## config.mk

```make
export PLATFORM = asap7
export DESIGN_NAME = pulse_gen
export DESIGN_NICKNAME = d
export VERILOG_FILES = /design/src/rtl/pulse_gen.sv
export SDC_FILE = /design/constraint.sdc
export NUM_CORES = 1
export LEC_CHECK = 0
export ABC_AREA = 1
export BUFFER_PORTS_ARGS = -buffer_cell BUFx2_ASAP7_75t_R
export CORE_ASPECT_RATIO = 0.7
export CORE_MARGIN = 0.5
export CORE_UTILIZATION = 46
export CORNER = TC
export CTS_CLUSTER_DIAMETER = 40
export DETAILED_ROUTE_END_ITERATION = 10
export PLACE_DENSITY = 0.67
export RECOVER_POWER = 25
export SLEW_MARGIN = 20
export SYNTH_ARGS = -nofsm -noshare
export SYNTH_HDL_FRONTEND = slang
export SYNTH_SLANG_ARGS = --single-unit
```

## constraint.sdc

```tcl
# times in ps, capacitances in fF
create_clock -name i_clk -period 420 [get_ports i_clk]
set_input_delay 21 -clock i_clk [delete_from_list [all_inputs] [get_ports i_clk]]
set_output_delay 21 -clock i_clk [all_outputs]
set_load 0.5 [all_outputs]
```

## src/rtl/pulse_gen.sv

```systemverilog
// Programmable pulse-burst generator: `count` pulses of `width` high cycles
// separated by max(`gap`,1) low cycles, with abort and a completion strobe.
module pulse_gen #(
    parameter int WW = 5,
    parameter int GW = 8,
    parameter int CW = 8
) (
    input  logic          i_clk,
    input  logic          i_rst_n,
    input  logic          i_start,
    input  logic          i_abort,
    input  logic [WW-1:0] i_width,
    input  logic [GW-1:0] i_gap,
    input  logic [CW-1:0] i_count,
    output logic          o_pulse_out,
    output logic          o_busy,
    output logic          o_done,
    output logic [CW-1:0] o_sent
);

    localparam int XW = (WW > GW) ? WW : GW;

    typedef enum logic [1:0] {
        S_IDLE = 2'd0,
        S_HIGH = 2'd1,
        S_LOW  = 2'd2
    } state_t;

    state_t        r_state, w_state_next;
    logic [XW-1:0] r_cnt, w_cnt_next;
    logic [WW-1:0] r_width, w_width_next;
    logic [GW-1:0] r_gap, w_gap_next;
    logic [CW-1:0] r_count, w_count_next;
    logic [CW-1:0] r_sent, w_sent_next;
    logic          r_pulse, r_busy, r_done;
    logic          w_pulse_next, w_busy_next, w_done_next;

    logic          w_accept;
    logic          w_degen;
    logic          w_high_end;
    logic          w_last;
    logic [CW-1:0] w_sent_inc;
    logic [XW-1:0] w_width_load;
    logic [XW-1:0] w_gap_load;

    assign w_accept     = (r_state == S_IDLE) && i_start;
    assign w_degen      = (i_width == '0) || (i_count == '0);
    assign w_high_end   = (r_state == S_HIGH) && !i_abort && (r_cnt == XW'(1));
    assign w_sent_inc   = r_sent + CW'(1);
    assign w_last       = (w_sent_inc == r_count);
    assign w_width_load = XW'(r_width);
    // A zero gap still produces one low cycle so every pulse has both edges.
    assign w_gap_load   = (r_gap == '0) ? XW'(1) : XW'(r_gap);

    always_ff @(posedge i_clk or negedge i_rst_n) begin
        if (!i_rst_n) begin
            r_state <= S_IDLE;
        end else begin
            r_state <= w_state_next;
        end
    end

    always_comb begin
        w_state_next = r_state;
        w_cnt_next   = r_cnt;
        w_width_next = r_width;
        w_gap_next   = r_gap;
        w_count_next = r_count;
        w_sent_next  = r_sent;
        case (r_state)
            S_IDLE: begin
                if (i_start) begin
                    w_width_next = i_width;
                    w_gap_next   = i_gap;
                    w_count_next = i_count;
                    w_sent_next  = '0;
                    if (!w_degen) begin
                        w_state_next = S_HIGH;
                        w_cnt_next   = XW'(i_width);
                    end
                end
            end
            S_HIGH: begin
                if (i_abort) begin
                    w_state_next = S_IDLE;
                end else if (r_cnt == XW'(1)) begin
                    w_sent_next = w_sent_inc;
                    if (w_last) begin
                        w_state_next = S_IDLE;
                    end else begin
                        w_state_next = S_LOW;
                        w_cnt_next   = w_gap_load;
                    end
                end else begin
                    w_cnt_next = r_cnt - XW'(1);
                end
            end
            S_LOW: begin
                if (i_abort) begin
                    w_state_next = S_IDLE;
                end else if (r_cnt == XW'(1)) begin
                    w_state_next = S_HIGH;
                    w_cnt_next   = w_width_load;
                end else begin
                    w_cnt_next = r_cnt - XW'(1);
                end
            end
            default: begin
                w_state_next = S_IDLE;
            end
        endcase
    end

    // Outputs are registered from the next state so pulse_out comes straight off a flop.
    always_comb begin
        w_pulse_next = (w_state_next == S_HIGH);
        w_busy_next  = (w_state_next != S_IDLE);
        w_done_next  = (w_accept && w_degen) || (w_high_end && w_last);
    end

    always_ff @(posedge i_clk or negedge i_rst_n) begin
        if (!i_rst_n) begin
            r_cnt   <= '0;
            r_width <= '0;
            r_gap   <= '0;
            r_count <= '0;
            r_sent  <= '0;
            r_pulse <= 1'b0;
            r_busy  <= 1'b0;
            r_done  <= 1'b0;
        end else begin
            r_cnt   <= w_cnt_next;
            r_width <= w_width_next;
            r_gap   <= w_gap_next;
            r_count <= w_count_next;
            r_sent  <= w_sent_next;
            r_pulse <= w_pulse_next;
            r_busy  <= w_busy_next;
            r_done  <= w_done_next;
        end
    end

    assign o_pulse_out = r_pulse;
    assign o_busy      = r_busy;
    assign o_done      = r_done;
    assign o_sent      = r_sent;

endmodule

```

==> summary.md, run 1 <==
| Metric | Value |
|---|---|
| Slew @ Worst Pin | `~180 ps` |
| Gr ovfl total | `0` |
| Period Utilization, post-route | `around nine tenths` |
| Syn avg cell area | `between 0.1 and 0.15 sq um` |
| Dpl ws | `42.0 ps` |
| FF-to-FF Start | `o_sent[2]` |
| Crit path DAT | `between 400 and 500 ps` |
| CTS root buffer | `BUFx4` |
| Core Footprint | `just under 90 sq um` |
| Peak supply drop | `around 5.2 mV` |
| Antenna-violating nets left | `0` |
| Post-CTS setup buffer count | `0` |
| Min Hold Slack | `1.77 ps` |
| P_leak | `33.8 nW` |
| Final WS setup | `roughly 40 ps` |
| Die Wd | `between 10 and 15 um` |
| Yosys warns | `1` |
| CP max stage delay | `80 ps` |
| Vias | `3,104` |
| CTS tree | `built` |
| Mapped Cells | `around 320` |
| WS Path Type | `flop to flop` |
| FP Rows | `29` |
| P&R area growth vs syn | `22.0%` |
| Gr usage total | `a little under a tenth` |
| Startpoint Class | `flop` |
| CTS Buffer Depth | `2` |
| Pin count of the biggest net entering global routing | `44` |
| Reg2Reg Setup Slack | `around 40 ps` |
| Wire length per cell | `about 1.6 um` |
| Cell Chain, Critical Path | `NOR2x1 > NAND2x2 > INVx2 > NOR2x1 > XOR2x2 > NAND3x1 > NOR3x1 > AOI21x1 > NAND2x1 > NAND2x2` |
| Worst Reg-to-Reg Cells | `10` |
| Register area share after synthesis | `37.4%` |
| Main area contributors after synthesis | `DFFASRHQNx1, NOR2x1, AO21x1` |
| Final hold vios | `0` |
| Post-synth top cells | `INVx1, DFFASRHQNx1, NOR2x1` |
| Area leader, netlist | `DFFASRHQNx1` |
| Setup TNS | `0 ps` |
| CP max FO | `9` |
| GP Congestion | `around 0.55` |
| Synth top area share | `a little under two fifths` |
| Initial DRC Count | `55` |
| Skew final | `4.34 ps` |
| Min-Delay Endpoint | `r_width[2]` |
| Vias in the first global route | `2,862` |
| Die area | `roughly 110 sq um` |
| Initial core utilization | `a little under half` |
| CP max stage cell | `DFFASRHQNx1` |
| Cells on Worst Hold Path | `3` |
| Fin crit period | `380 ps` |
| DRC | `0` |
| Number of antenna diodes | `0` |
| Number of max-cap violations | `0` |
| PD cells | `between 10,000 and 15,000 nW/um^2` |
| Hold path start | `i_width[2]` |
| Die height | `about 9.0 um` |
| CP Data Required Time | `461 ps` |
| Achievable Freq | `around 2600 MHz` |
| Global-route wire length before repair | `1310 um` |
| First-pass DRT Iterations | `4` |
| Worst setup EP type | `flop` |
| Synth Flop Type | `DFFASRHQNx1` |
| Slew margin rel. | `between 40% and 50%` |
| CTS Buf Count | `5` |
| Distinct cells, synth | `28` |
| Wirelength, routed | `between 700 and 800 um` |
| Share of cells above drive strength 1 | `29.2%` |
| Vias per cell | `around 6.3` |
| Worst-path clk slew | `between 20 and 30 ps` |
| Sink Count | `approximately 40` |
| Synthesized area | `a little over 40 sq um` |
| Most numerous cell in the Yosys netlist | `INVx1` |
| Fin. max-slew vios | `0` |
| Synth Register Bits | `41` |
| Final setup fails | `0` |
| Clock latency on the worst-skew pair | `between 50 and 60 ps` |
| Number of nets in the layout | `roughly 460` |
| Status | `completed` |
| # port buffers | `35` |
| CTS H-tree depth | `2` |
| Async SR Flop Fraction | `100%` |
| DPL Wire Length | `approximately 600 um` |
| Hold Path Class | `input port to flop` |
| Ports | `36` |
| Unrepaired setup endpoints after global routing | `false` |
| Reg-to-Reg End | `r_cnt[0]` |
[sequential cells by signal (all words and copies together) (netlist names)]
name     count
r_state      2
r_gap        8
r_cnt        8
o_done       1
o_busy       1
r_count      8
o_sent       8
r_width      5
[layer usage]
metal / vias to the layer above / track usage [%] / share of wire, % / routed length [um]
M3: 142 / 16.3 / 44 / 342
M1: 1210 / - / - / -
M2: 1725 / 25.7 / 47 / 365
M5: 0 / 1.30 / 2.0 / 16
M7: - / 0 / 0 / 0
M6: 0 / 0 / 0 / 0
M4: 27 / 2.41 / 7.4 / 58
[area by class of cell]
cell class                      instances  area (sq um)
Fill cell                             487          37.6
Multi-Input combinational cell        211          22.8
Sequential cell                        41          15.5
Timing Repair Buffer                   77          5.66
Inverter                               53          2.36
Tie cell                               41          1.79
Tap cell                               58          1.69
Clock buffer                            6         0.714
Clock inverter                          2         0.204
[through the flow]
step                      total power, mW  std cells  utilization [%]  cell area, sq um
after floorplan                     0.516        355                -              43.3
after global placement              0.550        442             53.2              47.0
after detailed placement            0.553        442             53.2              47.0
after CTS                           0.636        489             57.4              50.7
after global routing                0.661        489             57.4              50.7
final                               0.635        489             57.4              50.7
[worst max-delay path: cells and delay by family (launching register included)]
kind	cells	cell delay (ps)
AO/OA/AOI/OAI	1	52
buffers and inverters	1	17
AND/OR/NAND/NOR	7	179
flip-flops	1	80
XOR/XNOR	1	32
[where the power goes]
part           internal (mW)  switching (mW)  total (mW)  leakage (nW)
Sequential             0.163          0.0437       0.207          6.63
Combinational          0.151           0.199       0.350          26.0
Clock                 0.0345          0.0434      0.0779          1.16
Total                  0.349           0.286       0.635          33.8
[cells in the final DEF, fill, tap and decap left out, drive strengths merged]
cell type  netlist  routed
AND2             9       9
AND3            10      10
AND4             1       1
AO21            31      31
AO22             1       1
AO32             8       8
AOI21            6       6
AOI22            4       4
BUF              9      83
DFFASRHQN       41      41
INV             53      55
NAND2           37      37
NAND3           13      13
NOR2            42      42
NOR3             5       5
OA21             5       5
OAI21           23      23
OR2              2       2
OR3              2       2
OR4              2       2
OR5              2       2
TIEHI            1      41
XOR2             8       8
[repair_timing]
action,4_1_cts,5_1_grt
gates resized for setup,0,0
endpoints found under the hold margin,61,0
hold buffers,39,0
[cell families (layout without fill, tap and decap cells)]
family / Yosys count / count (layout) / synth area share [%]
compound gates: 78 / 78 / 19.8
flops: 41 / 41 / 37.4
simple gates: 125 / 125 / 31.8
buf+inv: 62 / 138 / 7.78
other cells: 1 / 41 / 0.105
xor+xnor: 8 / 8 / 3.08
[how the worst max path moves through the flow]
stage	start	to	slack (ps)	cells past startpoint
2_1_floorplan	o_sent[2]	r_cnt[0]	88	11
3_3_place_gp	o_sent[2]	r_cnt[2]	52	10
3_5_place_dp	o_sent[2]	r_cnt[7]	42	10
4_1_cts	o_sent[2]	r_cnt[4]	41	10
5_1_grt	o_sent[2]	r_cnt[7]	27	10
6_report	o_sent[2]	r_cnt[0]	40	10
No activity file was read; power rests on OpenSTA's default activity.
==> run 2, diff against run 1 <==
Settings changed: PLACE_DENSITY 0.67 to 0.69.
Clock period 420 ps to 332 ps, I/O delays scaled along.
==> summary.md, run 2 (same netlist as run 1, synthesis figures left out) <==
| Metric | Value |
|---|---|
| Dpl ws | `4.58 ps (was 42.0 ps)` |
| Peak supply drop | `6.84 mV (was 5.22 mV)` |
| CP Data Required Time | `372 ps (was 461 ps)` |
| Ports | `36 (unchanged)` |
| Antenna-violating nets left | `0 (unchanged)` |
| Crit path DAT | `369 ps (was 420 ps)` |
| CTS Buf Count | `5 (unchanged)` |
| Reg2Reg Setup Slack | `3 ps (was 40 ps)` |
| Initial DRC Count | `105 (was 55)` |
| Startpoint Class | `flop (unchanged)` |
| DRC | `0 (unchanged)` |
| Vias per cell | `6.33 (was 6.35)` |
| Vias | `3,207 (was 3,104)` |
| Fin cells | `507 (was 489)` |
| Most common cell after layout, fill and taps aside | `BUFx2 (unchanged)` |
| Clock latency on the worst-skew pair | `57 ps (was 58 ps)` |
| Worst Reg-to-Reg Cells | `12 (was 10)` |
| Sw Share | `45.2% (was 45.0%)` |
| CTS root buffer | `BUFx4 (unchanged)` |
| Setup TNS | `0 ps (unchanged)` |
| Worst setup EP type | `flop (unchanged)` |
| M2 Resource Use GR | `26.1% (was 25.7%)` |
| WS Path Type | `flop to flop (unchanged)` |
| GR peak layer | `M2 (unchanged)` |
| # placed instances | `450 (was 442)` |
| Wirelength, routed | `819 um (was 782 um)` |
| Final hold vios | `0 (unchanged)` |
| M3 Usage GRT | `17.5% (was 16.3%)` |
| Gr ovfl total | `0 (unchanged)` |
| CTS Buffer Depth | `2 (unchanged)` |
| Share of cells above drive strength 1 | `33.0% (was 29.2%)` |
| Period Utilization, post-route | `99.0% (was 90.5%)` |
| Wire length per cell | `1.62 um (was 1.60 um)` |
| # port buffers | `35 (unchanged)` |
| Gr usage total | `9.71% (was 9.29%)` |
| Die area | `111 sq um (unchanged)` |
| Number of max-cap violations | `0 (unchanged)` |
| Internal Pwr Total | `451 uW (was 349 uW)` |
| Global-route wire length before repair | `1360 um (was 1310 um)` |
| Status | `completed (unchanged)` |
| Slew margin rel. | `44.0% (was 43.6%)` |
| Worst-path clk slew | `26 ps (was 28 ps)` |
| Final WS setup | `3.33 ps (was 40.0 ps)` |
| Number of antenna diodes | `0 (unchanged)` |
| P&R area growth vs syn | `25.7% (was 22.0%)` |
| CP max FO | `6 (was 9)` |
| Core Footprint | `88.4 sq um (unchanged)` |
| Pin count of the biggest net entering global routing | `44 (unchanged)` |
| Comb pwr share | `56.7% (was 55.2%)` |
| Clock network fraction of total power | `10.4% (was 12.3%)` |
| Hold Path Class | `input port to async pin (was input port to flop)` |
| Die height | `8.96 um (unchanged)` |
| Unrepaired setup endpoints after global routing | `true (was false)` |
| First-pass DRT Iterations | `3 (was 4)` |
| CTS tree | `built (unchanged)` |
| Die Wd | `12.4 um (unchanged)` |
| Sink Count | `41 (unchanged)` |
| Number of nets in the layout | `473 (was 455)` |
| Post-place instance area | `47.7 sq um (was 47.0 sq um)` |
| Fin. max-slew vios | `0 (unchanged)` |
| Most frequent cells in the layout | `BUFx2, INVx1, DFFASRHQNx1, TIEHIx1, NOR2x1 (unchanged)` |
| Design area | `52.3 sq um (was 50.7 sq um)` |
| Seq pwr share | `32.8% (was 32.6%)` |
| Skew final | `3.71 ps (was 4.34 ps)` |
| GP Congestion | `0.545 (was 0.550)` |
| CTS H-tree depth | `2 (unchanged)` |
| FP Rows | `29 (unchanged)` |
| M4 Usage GRT | `2.27% (was 2.41%)` |
| DPL Wire Length | `611 um (was 590 um)` |
| Achievable Freq | `3040 MHz (was 2630 MHz)` |
| Vias in the first global route | `2,972 (was 2,862)` |
| PD cells | `15,700 nW/um^2 (was 12,500 nW/um^2)` |
| P_leak | `36.5 nW (was 33.8 nW)` |
| Initial core utilization | `47.1% (unchanged)` |
| Fin crit period | `329 ps (was 380 ps)` |
| NetSw | `371 uW (was 286 uW)` |
| Final setup fails | `0 (unchanged)` |
| Slew @ Worst Pin | `179 ps (was 181 ps)` |
==> run 2: worst max-delay path, stage by stage (launching register included) <==
cell and delay (ps):
DFFASRHQNx1 75, NOR2x2 22, BUFx6f 25, AOI21x1 15, BUFx3 24, OAI21x1 13
NAND2x1 13, NAND3x1 21, NOR3x1 25, AOI21x1 21, BUFx3 28, NAND2x1 14
NAND2x2 11
==> run 2: layer usage <==
layer | up-vias | wire length, um | part of all wire (%)
M4 | 26 | 79 | 9.6
M5 | 0 | 16 | 2.0
M2 | 1767 | 346 | 42
M3 | 168 | 377 | 46
M1 | 1246 | - | -
M6 | 0 | 0 | 0
M7 | - | 0 | 0
==> run 2: stage by stage <==
| stage | hold slack [ps] | power (mW) | util (%) |
|---|---|---|---|
| global placement | 41.1 | 0.718 | 54.0 |
| finish | 5.49 | 0.822 | 59.2 |
| CTS | 0.834 | 0.816 | 58.5 |
| global route | 7.38 | 0.856 | 59.2 |
| detailed placement | 41.4 | 0.722 | 54.0 |
| floorplan | -4.56 | 0.653 | - |
==> run 2: final timing paths <==
kind / end / start
max: r_cnt[7] / o_sent[0]
min: r_width[1] / i_rst_n
max reg2reg: r_cnt[7] / o_sent[0]
min reg2reg: o_sent[7] / o_sent[7]
max in group asynchronous: r_cnt[3] / i_rst_n
min in group i_clk: r_state[0] / i_abort
==> run 2: cell type report <==
type / instances / area, sq um
Clock inverter: 2 / 0.175
Fill cell: 496 / 36.1
Tie cell: 41 / 1.79
Inverter: 53 / 2.41
Tap cell: 58 / 1.69
Multi-Input combinational cell: 211 / 22.8
Sequential cell: 41 / 15.5
Clock buffer: 6 / 0.583
Timing Repair Buffer: 95 / 7.26
==> run 2: power by group through the flow <==
stage	Sequential [mW]	Combinational, mW	Clock (mW)
detailed placement	0.273	0.449	0
floorplan	0.256	0.397	0
global route	0.274	0.490	0.0920
CTS	0.270	0.459	0.0878
finish	0.270	0.466	0.0858
global placement	0.273	0.445	0
==> run 2: what timing repair did <==
action / 4_1_cts / 5_1_grt
hold buffers: 44 / 1
gates resized for setup: 0 / 7
endpoints found under the hold margin: 63 / 1
setup buffers: 0 / 3
setup endpoints to repair: 0 / 8
